`src/rtl/div_pkg.sv`:
```
// Shared types and helpers for the multi-cycle integer divider.
package div_pkg;
    localparam int DIV_DEFAULT_WIDTH = 64;
    // Widest operand abs_val can handle; div_unit instances must not exceed it.
    localparam int DIV_MAX_WIDTH = 256;

    typedef enum logic [2:0] {
        IDLE,
        BUSY,
        FIXUP,
        SPECIAL,
        DONE
    } div_state_e;

    // Magnitude of a w-bit value held zero-extended in x; signed MIN maps to 2**(w-1).
    function automatic logic [DIV_MAX_WIDTH-1:0] abs_val(
        input logic [DIV_MAX_WIDTH-1:0] x,
        input int unsigned              w,
        input logic                     is_signed
    );
        logic [DIV_MAX_WIDTH-1:0] mask;
        mask = ~({DIV_MAX_WIDTH{1'b1}} << w);
        if (is_signed && (|((x >> (w - 1)) & DIV_MAX_WIDTH'(1))))
            return (~x + DIV_MAX_WIDTH'(1)) & mask;
        return x;
    endfunction
endpackage

```
`src/rtl/div_step.sv`:
```
// One restoring radix-2 iteration: shift in the next dividend bit, subtract when the divisor fits.
module div_step
    import div_pkg::*;
#(
    parameter int WIDTH = DIV_DEFAULT_WIDTH
) (
    input  logic [WIDTH:0]   rem_i,
    input  logic [WIDTH-1:0] quo_i,
    input  logic [WIDTH-1:0] dvs_i,
    output logic [WIDTH:0]   rem_o,
    output logic [WIDTH-1:0] quo_o
);
    logic [WIDTH+1:0] trial;
    logic [WIDTH:0]   diff;
    logic             fits;

    // quo_i doubles as the dividend shift register; its MSB is the next bit to bring down.
    always_comb begin
        trial = {rem_i, quo_i[WIDTH-1]};
        fits  = trial >= {2'b00, dvs_i};
        diff  = trial[WIDTH:0] - {1'b0, dvs_i};
        rem_o = fits ? diff : trial[WIDTH:0];
        quo_o = {quo_i[WIDTH-2:0], fits};
    end
endmodule

```
`src/rtl/div_unit.sv`:
```
// Multi-cycle signed/unsigned divider returning quotient and remainder with a ROB tag,
// RISC-V divide-by-zero/overflow results and flush abort.
module div_unit
    import div_pkg::*;
#(
    parameter int WIDTH = DIV_DEFAULT_WIDTH,
    parameter int TAG_W = 6
) (
    input  logic             clk,
    input  logic             reset,
    input  logic             valid_in,
    output logic             ready,
    input  logic             signed_div,
    input  logic [WIDTH-1:0] dividend,
    input  logic [WIDTH-1:0] divisor,
    input  logic [TAG_W-1:0] tag_in,
    input  logic             flush,
    output logic             valid_out,
    input  logic             yumi_in,
    output logic [WIDTH-1:0] quotient,
    output logic [WIDTH-1:0] remainder,
    output logic [TAG_W-1:0] tag_out
);
    localparam int               CNT_W   = $clog2(WIDTH);
    localparam logic [WIDTH-1:0] MIN_VAL = {1'b1, {(WIDTH-1){1'b0}}};

    div_state_e       state_q, state_d;
    logic [CNT_W-1:0] cnt_q;
    logic [WIDTH:0]   rem_q;
    logic [WIDTH-1:0] quo_q;
    logic [WIDTH-1:0] dvs_q;
    logic [WIDTH-1:0] quo_res_q;
    logic [WIDTH-1:0] rem_res_q;
    logic [TAG_W-1:0] tag_q;
    logic             neg_quo_q;
    logic             neg_rem_q;
    logic             div0_q;

    logic             is_div0;
    logic             is_ovf;
    logic             is_special;
    logic [WIDTH-1:0] dvd_mag;
    logic [WIDTH-1:0] dvs_mag;
    logic [WIDTH:0]   step_rem;
    logic [WIDTH-1:0] step_quo;

    assign is_div0    = (divisor == '0);
    assign is_ovf     = signed_div && (dividend == MIN_VAL) && (divisor == '1);
    assign is_special = is_div0 || is_ovf;
    assign dvd_mag    = WIDTH'(abs_val(DIV_MAX_WIDTH'(dividend), WIDTH, signed_div));
    assign dvs_mag    = WIDTH'(abs_val(DIV_MAX_WIDTH'(divisor), WIDTH, signed_div));

    div_step #(
        .WIDTH(WIDTH)
    ) u_step (
        .rem_i(rem_q),
        .quo_i(quo_q),
        .dvs_i(dvs_q),
        .rem_o(step_rem),
        .quo_o(step_quo)
    );

    always_ff @(posedge clk) begin
        if (reset)
            state_q <= IDLE;
        else
            state_q <= state_d;
    end

    always_comb begin
        state_d = state_q;
        if (flush) begin
            state_d = IDLE;
        end else begin
            case (state_q)
                IDLE:    if (valid_in) state_d = is_special ? SPECIAL : BUSY;
                BUSY:    if (cnt_q == '0) state_d = FIXUP;
                FIXUP:   state_d = DONE;
                SPECIAL: state_d = DONE;
                DONE:    if (yumi_in) state_d = IDLE;
                default: state_d = IDLE;
            endcase
        end
    end

    always_comb begin
        ready     = (state_q == IDLE) && !reset;
        valid_out = (state_q == DONE);
    end

    // Special operations park the raw dividend in quo_q; SPECIAL derives both results from it.
    always_ff @(posedge clk) begin
        if (reset) begin
            cnt_q     <= '0;
            rem_q     <= '0;
            quo_q     <= '0;
            dvs_q     <= '0;
            quo_res_q <= '0;
            rem_res_q <= '0;
            tag_q     <= '0;
            neg_quo_q <= 1'b0;
            neg_rem_q <= 1'b0;
            div0_q    <= 1'b0;
        end else if (!flush) begin
            case (state_q)
                IDLE: begin
                    if (valid_in) begin
                        tag_q     <= tag_in;
                        cnt_q     <= CNT_W'(WIDTH - 1);
                        rem_q     <= '0;
                        quo_q     <= is_special ? dividend : dvd_mag;
                        dvs_q     <= dvs_mag;
                        div0_q    <= is_div0;
                        neg_quo_q <= signed_div && (dividend[WIDTH-1] ^ divisor[WIDTH-1]);
                        neg_rem_q <= signed_div && dividend[WIDTH-1];
                    end
                end
                BUSY: begin
                    rem_q <= step_rem;
                    quo_q <= step_quo;
                    if (cnt_q != '0)
                        cnt_q <= cnt_q - CNT_W'(1);
                end
                FIXUP: begin
                    quo_res_q <= neg_quo_q ? -quo_q : quo_q;
                    rem_res_q <= neg_rem_q ? -rem_q[WIDTH-1:0] : rem_q[WIDTH-1:0];
                end
                SPECIAL: begin
                    quo_res_q <= div0_q ? '1 : quo_q;
                    rem_res_q <= div0_q ? quo_q : '0;
                end
                default: ;
            endcase
        end
    end

    assign quotient  = quo_res_q;
    assign remainder = rem_res_q;
    assign tag_out   = tag_q;
endmodule

```
`config.mk`:
```
export PLATFORM = asap7
export DESIGN_NAME = div_unit
export DESIGN_NICKNAME = d
export VERILOG_FILES = /design/src/rtl/div_pkg.sv /design/src/rtl/div_step.sv /design/src/rtl/div_unit.sv
export SDC_FILE = /design/constraint.sdc
export NUM_CORES = 1
export LEC_CHECK = 0
export ABC_CLOCK_PERIOD_IN_PS = 1000
export BUFFER_PORTS_ARGS = -buffer_cell BUFx2_ASAP7_75t_R
export CORE_ASPECT_RATIO = 1.25
export CORE_MARGIN = 3
export CORE_UTILIZATION = 50
export CORNER = BC
export CTS_CLUSTER_DIAMETER = 25
export CTS_CLUSTER_SIZE = 28
export DETAILED_ROUTE_END_ITERATION = 8
export GPL_TIMING_DRIVEN = 0
export PLACE_DENSITY = 0.81
export SYNTH_ARGS = -nofsm -noshare
export SYNTH_HDL_FRONTEND = slang
export SYNTH_HIERARCHICAL = 1
export SYNTH_MINIMUM_KEEP_SIZE = 0
export SYNTH_SLANG_ARGS = --single-unit
```
`constraint.sdc`:
```
# times in ps, capacitances in fF
create_clock -name clk -period 1000 [get_ports clk]
set_input_delay 300 -clock clk [delete_from_list [all_inputs] [get_ports clk]]
set_output_delay 300 -clock clk [all_outputs]
set_load 2 [all_outputs]
```
# ---- Word level (Yosys, flattened, before mapping)
# Cells that the tools add are included.
# Widths: inputs -> output; s select.
dict set report word_totals {
  regBits 339
  inputBits 140
}
dict set report op_classes {
  muxes 26
  n_reduce_logical 21
  eq_ne 10
  magnitude_cmp 1
  addsub 6
  bitwise 4
}
# operator count
set ops {}
lappend ops {{$mux 64} 10}
lappend ops {{$pmux 64 s2} 3}
lappend ops {{$mux 65} 2}
lappend ops {{$pmux 65 s2} 1}
lappend ops {{$add 64x1->64 const B} 2}
lappend ops {{$eq 64x64->1 const B} 2}
lappend ops {{$neg 64->64} 2}
lappend ops {{$not 64->64} 2}
lappend ops {{$ge 66x64->1} 1}
lappend ops {{$sub 65x64->65} 1}
lappend ops {{$logic_not 64->1} 1}
lappend ops {{$mux 6} 2}
lappend ops {{$pmux 3 s4} 1}
lappend ops {{$pmux 6 s2} 1}
lappend ops {{$mux 3} 3}
lappend ops {{$reduce_and 3->1} 3}
lappend ops {{$eq 3x2->1 const B} 2}
lappend ops {{$logic_and 1x1->1} 6}
lappend ops {{$logic_not 6->1} 1}
lappend ops {{$ne 2x2->1 const B} 3}
lappend ops {{$reduce_bool 6->1} 1}
lappend ops {{$sub 6x1->6 const B} 1}
lappend ops {{$reduce_and 4->1} 1}
lappend ops {{$reduce_bool 2->1} 2}
lappend ops {{other kinds (12)} 14}

# ---- Depth between registers and ports, before layout
# Gate-level depths: netlist of the first run.
dict set report depth {
  ltp_word 7
  mapped_depth 19
}

# ---- Cells and area by module
# Netlist of the first run, hierarchy kept.
# module instances cells_per_inst area_per_inst_um2
set modules_own_cells {}
lappend modules_own_cells {div_unit 1 2963 351.742}
lappend modules_own_cells {div_step 1 1121 119.177}

# ---- Worst setup path after synthesis of the first run
# No wires, ideal clock.
dict set report synth_timing {
  kind {input to output}
  from {input reset}
  to {output ready}
  stages 6
  arrival_time_ps 438.6
  path_slack_ps 261.4
  required_ps 700.0
  n_path_buf 4
  path_cell_list {BUFx2 -> INVx1 -> BUFx2 -> BUFx2 -> BUFx2 -> AND4x1}
}
dict set report synth_via {
  elab_chain_cells 2
}
# element line
set synth_lines {}
lappend synth_lines {{start: declaration} div_unit.sv:10} ;# input logic reset,
lappend synth_lines {{$logic_not 1->1} div_unit.sv:87} ;# ready = (state_q == IDLE) && !reset;
lappend synth_lines {{$logic_and 1x1->1} div_unit.sv:87}
lappend synth_lines {{end: declaration} div_unit.sv:12} ;# output logic ready,
# No other way between the ends.

# ---- Worst setup path in the final report of the first run
# Same ends and word-level chain as after synthesis.

==> impl_metrics.json, run 1 <==
{
  "grt_pass1_wl_um": 21700,
  "synth_xor_area_frac": 0.0941,
  "n_antenna_cell": 0,
  "synth_area_sq_um": 471,
  "tritoncts": "built",
  "multi_input_area_sq_um": 325,
  "slew_headroom": 0.738,
  "clk_pin_slew_worst_paths_ps": 15,
  "worst-setup-path-type": "primary input to output port",
  "synth_area_leaders": "DFFHQNx1 21%, AO21x1 7.4%, XNOR2x2 6.4%, AND2x2 5.9%, AND3x1 5.4%",
  "numPortBuffers": 268,
  "cts_hold_buf": 0,
  "yosys.area.top_type_share": 0.210,
  "cts_root_buffer": "BUFx8",
  "required_ps": 700,
  "nFillCells": 5000,
  "rsz0062_at_grt": "no",
  "drtPass1Iterations": 6,
  "regToRegStartpoint": "quo_q[63]",
  "clk_path_buf_depth": 3,
  "cpMostUsedCell": "BUFx2",
  "skew_ps": 9.27,
  "cts-resized-gates": 0,
  "vias": 41800,
  "ir_drop_mv": 2.92,
  "antenna_left": 0,
  "worstHoldStart": "quotient[7]",
  "die_h_um": 40.3,
  "yosysSeqAreaShare": 0.210,
  "critPathBufInv": 6,
  "cp_slowest_cell": "INVx1",
  "initial_utilization": 0.506,
  "synth-warning-count": 33,
  "path_delay_family": "buffers and inverters",
  "setup_tns_ps": 0,
  "reg2regPathDepth": 19,
  "powerDensity_mw_per_mm2": 2690,
  "cp_cell_sequence": "BUFx2, INVx1, BUFx2, BUFx2, BUFx2, AND4x1, BUFx2",
  "drive_gt1_frac": 0.390,
  "coreArea_sq_um": 931,
  "synth_compound_area_frac": 0.295,
  "critical_path.startpoint_type": "primary input",
  "grt_usage": 0.131,
  "hold_viol_final": 0,
  "ys_seq_elements": 339,
  "max_freq_ghz": 1.19,
  "place_congestion": 0.669,
  "reg2reg_setup_slack_ps": 530,
  "synth_flop_cell": "DFFHQNx1",
  "nNetsFinal": 4511,
  "seq_area_sq_um": 98.9,
  "clock_latency_ps": 72,
  "min_path_cells": 1,
  "tightest_slew_ps": 83.9,
  "hpwl_um": 13200,
  "synth_common_cells": "495 x INVx1, 397 x AO21x1, 339 x DFFHQNx1",
  "drc": 0,
  "cap_violations": 0,
  "hold_class": "flip-flop to flip-flop",
  "ioPinCount": 276,
  "grt_max_degree": 29,
  "final-max-slew-violation-count": 0,
  "cts_made_buffers": 16,
  "finalCritPeriodShare": 0.841,
  "hold-path-endpoint": "quotient[7]",
  "synth.distinct_cells": 46,
  "die_w_um": 33.4,
  "postCtsSetupBuffers": 0,
  "drt-initial-drc-count": 1154,
  "syn_nets": 4225,
  "synth_comb_area_leader": "compound AO/OA/AOI/OAI gates",
  "wl_per_cell_um": 3.35,
  "yosys.area.top_type": "DFFHQNx1",
  "critPathArrivalTime_ps": 541,
  "async_flop_share": 0,
  "dieArea_sq_mm": 0.00135,
  "rows": 126,
  "yosys.area_share.simple": 0.287,
  "htreeDepth": 1,
  "clock_sinks": 339,
  "wl_um": 15700,
  "worst_setup_path_end_kind": "output port",
  "cp_max_fo": 10,
  "viasPerCell": 8.91,
  "syn_avg_cell_area_sq_um": 0.115,
  "grt-ovfl-total": 0,
  "synth_most_common_cell": "INVx1",
  "netlist_instances": 4084,
  "fin_crit_ps": 841,
  "grt_pass1_vias": 35300,
  "syn_to_final_growth_pct": 7.29,
  "slowest_delay_ps": 42,
  "power_mw": 1.36,
  "report.final.setup_viol": 0,
  "reg2reg_to": "rem_q[56]",
  "p_leak_nw": 365,
  "outcome": "finished, final reports clean",
  "synth_fa_ha_area_frac": 0.0149
}
## layer usage
| layer | routed length, um | share of wire | vias up | global-route usage |
|---|---|---|---|---|
| M7 | 57 | 0.0036 | - | 0.00353 |
| M6 | 15 | 0.00096 | 10 | 0 |
| M5 | 944 | 0.060 | 22 | 0.0493 |
| M4 | 2640 | 0.17 | 601 | 0.0515 |
| M3 | 7470 | 0.48 | 4149 | 0.273 |
| M2 | 4550 | 0.29 | 22000 | 0.262 |
| M1 | - | - | 15000 | - |
## placed cells by master (no fill, tap or decap), types with 36 or more instances in the layout
cell type,instances
AO21x1,397
OA21x2,152
AND2x2,316
AND5x1,61
XOR2x2,36
OA211x2,186
AND4x1,137
INVx1,495
BUFx2,570
OAI21x1,64
OA31x2,65
XNOR2x1,45
NOR3x1,40
AND3x1,290
OR3x1,177
AOI21x1,95
AO221x1,92
OR2x2,55
OR4x1,91
NAND2x1,119
NOR2x1,78
XNOR2x2,188
OR5x1,38
DFFHQNx1,339
MAJx2,52
## where the power goes
part	switching (mW)	leakage [nW]	internal [mW]
clock	0.181	5.36	0.145
combinational	0.254	304	0.215
sequential	0.0212	55.5	0.541
## metrics by stage
step,instance area [sq um],worst slack (ps),std cells,hold WS [ps],util
6_report,505,159,4686,41.5,0.542
4_1_cts,505,168,4686,41.3,0.542
5_1_grt,505,161,4686,42.9,0.542
3_5_place_dp,500,169,4668,40.7,0.536
2_1_floorplan,471,261,4084,39.0,-
3_3_place_gp,500,170,4668,40.5,0.536
## worst max-delay path by stage
stage | startpoint | to | cells after the start
6_report | reset | ready | 7
5_1_grt | reset | ready | 7
4_1_cts | reset | ready | 7
3_5_place_dp | reset | ready | 7
3_3_place_gp | reset | ready | 7
2_1_floorplan | reset | ready | 6
## layout make-up
| cell class | count | share of cell area |
|---|---|---|
| buffer | 327 | 0.0493 |
| clock buffer | 17 | 0.00993 |
| clock inverter | 1 | 0.00110 |
| inverter | 496 | 0.0430 |
| multi-input combinational | 2922 | 0.644 |
| sequential | 339 | 0.196 |
| tap | 316 | 0.0182 |
| timing repair buffer | 268 | 0.0387 |
## registers in the layout, indices dropped and copies added (netlist names)
name,cells
quo_q,64
state_q,3
neg_quo_q,1
neg_rem_q,1
rem_q,65
div0_q,1
quotient,64
remainder,64
tag_out,6
cnt_q,6
dvs_q,64
## cell families (layout without fill, tap and decap cells)
logic type               Yosys count  count (layout)
buffers and inverters            823            1109
flip-flops                       339             339
XOR/XNOR                         272             272
AND/OR/NAND/NOR                 1425            1425
AO/OA/AOI/OAI                   1172            1172
adder cells (fa/ha/maj)           53              53
Power figures use the tool's default switching activity.
==> run 2, diff against run 1 <==
--- a/config.mk
+++ b/config.mk
@@ -5,7 +5,7 @@
 export SDC_FILE = /design/constraint.sdc
 export NUM_CORES = 1
 export LEC_CHECK = 0
-export ABC_CLOCK_PERIOD_IN_PS = 1000
+export ABC_CLOCK_PERIOD_IN_PS = 695
 export BUFFER_PORTS_ARGS = -buffer_cell BUFx2_ASAP7_75t_R
 export CORE_ASPECT_RATIO = 1.25
 export CORE_MARGIN = 3
@@ -15,7 +15,7 @@
 export CTS_CLUSTER_SIZE = 28
 export DETAILED_ROUTE_END_ITERATION = 8
 export GPL_TIMING_DRIVEN = 0
-export PLACE_DENSITY = 0.81
+export PLACE_DENSITY = 0.84
 export SYNTH_ARGS = -nofsm -noshare
 export SYNTH_HDL_FRONTEND = slang
 export SYNTH_HIERARCHICAL = 1
==> constraint.sdc (replaced) <==
# times in ps, capacitances in fF
create_clock -name clk -period 695 [get_ports clk]
set_input_delay 208.5 -clock clk [delete_from_list [all_inputs] [get_ports clk]]
set_output_delay 208.5 -clock clk [all_outputs]
set_load 2 [all_outputs]
==> impl_metrics.json, run 2 (synthesized netlist as in run 1, its figures left out) <==
{
  "clk_pin_slew_worst_paths_ps": 15,
  "grt_usage": 0.131,
  "min_path_cells": 1,
  "p_switching_mw": 0.657,
  "critPathArrivalTime_ps": 457,
  "place_congestion": 0.675,
  "dieArea_sq_mm": 0.00135,
  "postCtsSetupBuffers": 0,
  "die_w_um": 33.4,
  "wl_um": 15600,
  "vias": 41900,
  "drt-initial-drc-count": 1163,
  "cp_slowest_cell": "INVx1",
  "cts_hold_buf": 0,
  "multi_input_area_sq_um": 325,
  "worst-setup-path-type": "primary input to output port",
  "required_ps": 487,
  "combPwrFrac": 0.346,
  "cts_made_buffers": 16,
  "p_clk_frac": 0.240,
  "viasPerCell": 8.93,
  "outcome": "finished, final reports clean",
  "mostFrequentLayoutCells": "570 x BUFx2, 495 x INVx1, 397 x AO21x1, 339 x DFFHQNx1, 316 x AND2x2",
  "cp_max_fo": 10,
  "grt_pass1_vias": 35700,
  "numPortBuffers": 268,
  "slowest_delay_ps": 49,
  "tightest_slew_ps": 96.5,
  "largest_register_ffs": 65,
  "finalCritPeriodShare": 0.957,
  "ir_drop_mv": 4.35,
  "wl_m4_um": 2740,
  "hpwl_um": 13100,
  "clk_path_buf_depth": 3,
  "clock_sinks": 339,
  "max_freq_ghz": 1.50,
  "tritoncts": "built",
  "drive_gt1_frac": 0.390,
  "wl_per_cell_um": 3.33,
  "hold_viol_final": 0,
  "cts_root_buffer": "BUFx8",
  "wl_m2_um": 4400,
  "clock_latency_ps": 74,
  "drtPass1Iterations": 7,
  "rows": 126,
  "cts-resized-gates": 0,
  "syn_to_final_growth_pct": 7.29,
  "p_leak_nw": 365,
  "wl_m3_um": 7400,
  "place_area_sq_um": 500,
  "worstHoldStart": "quotient[7]",
  "report.final.setup_viol": 0,
  "skew_ps": 10.6,
  "cp_cell_sequence": "BUFx2, INVx1, BUFx2, BUFx2, BUFx2, AND4x1, BUFx2",
  "initial_utilization": 0.506,
  "internal-power_mw": 1.30,
  "reg2regPathDepth": 19,
  "coreArea_sq_um": 931,
  "reg2reg_setup_slack_ps": 233,
  "powerDensity_mw_per_mm2": 3870,
  "setup_tns_ps": 0,
  "nFillCells": 4922,
  "grt_max_degree": 29,
  "critical_path.startpoint_type": "primary input",
  "drc": 0,
  "final_area_sq_um": 505,
  "regToRegStartpoint": "quo_q[63]",
  "hold_class": "flip-flop to flip-flop",
  "die_h_um": 40.3,
  "rsz0062_at_grt": "no",
  "seq_area_sq_um": 98.9,
  "htreeDepth": 1,
  "switching_share": 0.336,
  "nNetsFinal": 4511,
  "hold-path-endpoint": "quotient[7]",
  "ioPinCount": 276,
  "p_seq_frac": 0.414,
  "cap_violations": 0,
  "layout_commonest_cell": "BUFx2",
  "regMostFlops": "rem_q",
  "cpMostUsedCell": "BUFx2",
  "grt-ovfl-total": 0,
  "n_antenna_cell": 0,
  "grt_pass1_wl_um": 21600,
  "reg2reg_to": "rem_q[48]",
  "fin_crit_ps": 665,
  "worst_setup_path_end_kind": "output port",
  "power_mw": 1.96,
  "slew_headroom": 0.699,
  "antenna_left": 0,
  "final-max-slew-violation-count": 0
}
run 2: cell counts in the layout (fill, tap and decap cells not counted):
No cell type changed its count.
run 2: area by class of cell:
type                            count  share of cell area
Buffer                            327              0.0493
Clock buffer                       17             0.00993
Clock inverter                      1             0.00110
Inverter                          496              0.0430
Multi-Input combinational cell   2922               0.644
Sequential cell                   339               0.196
Tap cell                          316              0.0182
Timing Repair Buffer              268              0.0387
run 2: how the worst max path moves through the flow:
stage	startpoint	to	slack, ps
2_1_floorplan	reset	ready	139
3_3_place_gp	reset	ready	39
3_5_place_dp	reset	ready	40
4_1_cts	reset	ready	38
5_1_grt	reset	ready	30
6_report	reset	ready	30
run 2: per-stage QoR:
step / worst slack, ps / instances / hold WS [ps] / utilization
4_1_cts: 37.8 / 4686 / 41.0 / 0.542
3_3_place_gp: 39.4 / 4668 / 40.5 / 0.536
3_5_place_dp: 39.5 / 4668 / 40.5 / 0.536
6_report: 29.9 / 4686 / 41.2 / 0.542
2_1_floorplan: 139 / 4084 / 39.0 / -
5_1_grt: 30.5 / 4686 / 42.3 / 0.542
run 2: routing by layer:
layer | share of wire | GRT usage | vias up
M7 | 0.0040 | 0.00423 | -
M6 | 0.0023 | 0.00146 | 13
M5 | 0.062 | 0.0500 | 36
M4 | 0.18 | 0.0569 | 598
M3 | 0.47 | 0.270 | 4235
M2 | 0.28 | 0.256 | 21900
M1 | - | - | 15000
run 2: critical path, delay by kind of cell:
kind / cells / cell delay (ps)
and+or+nand+nor: 1 / 32
buffers and inverters: 6 / 200
run 2: power by group through the flow:
stage	Combinational [mW]	Sequential, mW	Clock [mW]
2_1_floorplan	0.539	0.828	0
3_3_place_gp	0.656	0.835	0
3_5_place_dp	0.662	0.835	0
4_1_cts	0.663	0.810	0.464
5_1_grt	0.690	0.810	0.482
6_report	0.676	0.810	0.470
==> run 3, diff against run 2 <==
--- a/config.mk
+++ b/config.mk
@@ -8,7 +8,6 @@
 export ABC_CLOCK_PERIOD_IN_PS = 695
 export BUFFER_PORTS_ARGS = -buffer_cell BUFx2_ASAP7_75t_R
 export CORE_ASPECT_RATIO = 1.25
-export CORE_MARGIN = 3
 export CORE_UTILIZATION = 50
 export CORNER = BC
 export CTS_CLUSTER_DIAMETER = 25
@@ -16,6 +15,7 @@
 export DETAILED_ROUTE_END_ITERATION = 8
 export GPL_TIMING_DRIVEN = 0
 export PLACE_DENSITY = 0.84
+export SETUP_SLACK_MARGIN = 40.0
 export SYNTH_ARGS = -nofsm -noshare
 export SYNTH_HDL_FRONTEND = slang
 export SYNTH_HIERARCHICAL = 1
==> impl_metrics.json, run 3 (synthesized netlist as in run 1, its figures left out) <==
{
  "nFillCells": 4911,
  "numPortBuffers": 268,
  "antenna_left": 0,
  "htreeDepth": 1,
  "largest_register_ffs": 65,
  "final_area_sq_um": 505,
  "clock_sinks": 339,
  "report.final.setup_viol": 0,
  "place_area_sq_um": 500,
  "wl_um": 15200,
  "n_antenna_cell": 0,
  "powerDensity_mw_per_mm2": 3880,
  "hpwl_um": 12700,
  "clk_path_buf_depth": 3,
  "regMostFlops": "rem_q",
  "cts_root_buffer": "BUFx8",
  "skew_ps": 9.02,
  "nNetsFinal": 4511,
  "vias": 41900,
  "setup_tns_ps": 0,
  "coreArea_sq_um": 931,
  "grt_pass1_wl_um": 21300,
  "rsz0062_at_grt": "no",
  "drt-initial-drc-count": 1229,
  "tightest_slew_ps": 86.2,
  "drc": 0,
  "outcome": "finished, final reports clean",
  "worst-setup-path-type": "primary input to output port",
  "finalCritPeriodShare": 0.916,
  "p_leak_nw": 365,
  "mostFrequentLayoutCells": "570 x BUFx2, 494 x INVx1, 397 x AO21x1, 339 x DFFHQNx1, 316 x AND2x2",
  "grt-ovfl-total": 0,
  "required_ps": 487,
  "drive_gt1_frac": 0.390,
  "cts_made_buffers": 16,
  "worstHoldStart": "remainder[61]",
  "worst_setup_path_end_kind": "output port",
  "place_congestion": 0.702,
  "postCtsSetupBuffers": 0,
  "fin_crit_ps": 637,
  "grt_max_degree": 29,
  "min_path_cells": 1,
  "reg2reg_setup_slack_ps": 225,
  "cts_hold_buf": 0,
  "reg2reg_to": "rem_q[56]",
  "regToRegStartpoint": "quo_q[63]",
  "final-max-slew-violation-count": 0,
  "hold_viol_final": 0,
  "grt_pass1_vias": 36500,
  "wl_per_cell_um": 3.24,
  "viasPerCell": 8.94,
  "clock_latency_ps": 73,
  "die_h_um": 36.3,
  "initial_utilization": 0.506,
  "hold-path-endpoint": "remainder[61]",
  "layout_commonest_cell": "BUFx2",
  "slew_headroom": 0.731,
  "cap_violations": 0,
  "critical_path.startpoint_type": "primary input",
  "cp_max_fo": 10,
  "rows": 126,
  "dieArea_sq_mm": 0.00107,
  "syn_to_final_growth_pct": 7.29,
  "ir_drop_mv": 3.97,
  "reg2regPathDepth": 19,
  "die_w_um": 29.4,
  "grt_usage": 0.163,
  "tritoncts": "built",
  "hold_class": "flip-flop to flip-flop",
  "clk_pin_slew_worst_paths_ps": 17,
  "drtPass1Iterations": 5,
  "hold_ws_ps": 42.8,
  "max_freq_ghz": 1.57,
  "critPathArrivalTime_ps": 428,
  "ioPinCount": 276
}
[run 3: cell types whose count changed in the layout (fill, tap and decap cells not counted)]
| cell | previous run | this run |
|---|---|---|
| INVx1 | 495 | 494 |
| INVx2 | 0 | 1 |
[run 3: how the worst max path moves through the flow]
stage          start     to  slack [ps]  depth (start not counted)
4_1_cts        reset  ready          61                          7
2_1_floorplan  reset  ready         139                          6
3_3_place_gp   reset  ready          42                          7
6_report       reset  ready          58                          7
3_5_place_dp   reset  ready          39                          7
5_1_grt        reset  ready          53                          7
[run 3: layout make-up]
class	instances	area [sq um]	area share
clock inverters	1	0.554	0.00110
clock buffers	17	5.02	0.00993
plain buffers	327	24.9	0.0493
flip-flops and latches	339	98.9	0.196
well taps	316	9.21	0.0182
inverters	496	21.8	0.0431
repair buffers	268	19.5	0.0387
multi-input cells	2922	325	0.644
[run 3: power by group]
group          leakage [nW]  switching [mW]  internal (mW)
combinational           304           0.366          0.309
clock                  5.36           0.264          0.209
sequential             55.5          0.0299          0.779
[run 3: metrics by stage]
| step | total power [mW] | setup slack [ps] | std cells | utilization |
|---|---|---|---|---|
| floorplan | 1.37 | 139 | 4084 | - |
| global placement | 1.49 | 41.7 | 4668 | 0.536 |
| detailed placement | 1.50 | 38.8 | 4668 | 0.536 |
| CTS | 1.94 | 60.6 | 4686 | 0.542 |
| global route | 1.98 | 53.2 | 4686 | 0.542 |
| finish | 1.96 | 58.3 | 4686 | 0.542 |
[run 3: worst max-delay path: stages]
cell	delay [ps]
BUFx2	22
INVx2	29
BUFx2	33
BUFx2	34
BUFx2	36
AND4x1	30
BUFx2	18
[run 3: timing repair]
item | 4_1_cts | 5_1_grt
hold endpoints to repair | 0 | 0
setup endpoints to repair | 1 | 0
gates resized for setup | 1 | 0
[run 3: per-layer routing]
metal	share of wire	vias to the layer above	routed length, um	global-route usage
M1	-	15000	-	-
M2	0.28	21800	4230	0.314
M3	0.48	4192	7360	0.342
M4	0.14	862	2130	0.0428
M5	0.094	14	1440	0.0946
M6	0.00092	6	14	0.000877
M7	0.0021	-	32	0.00302
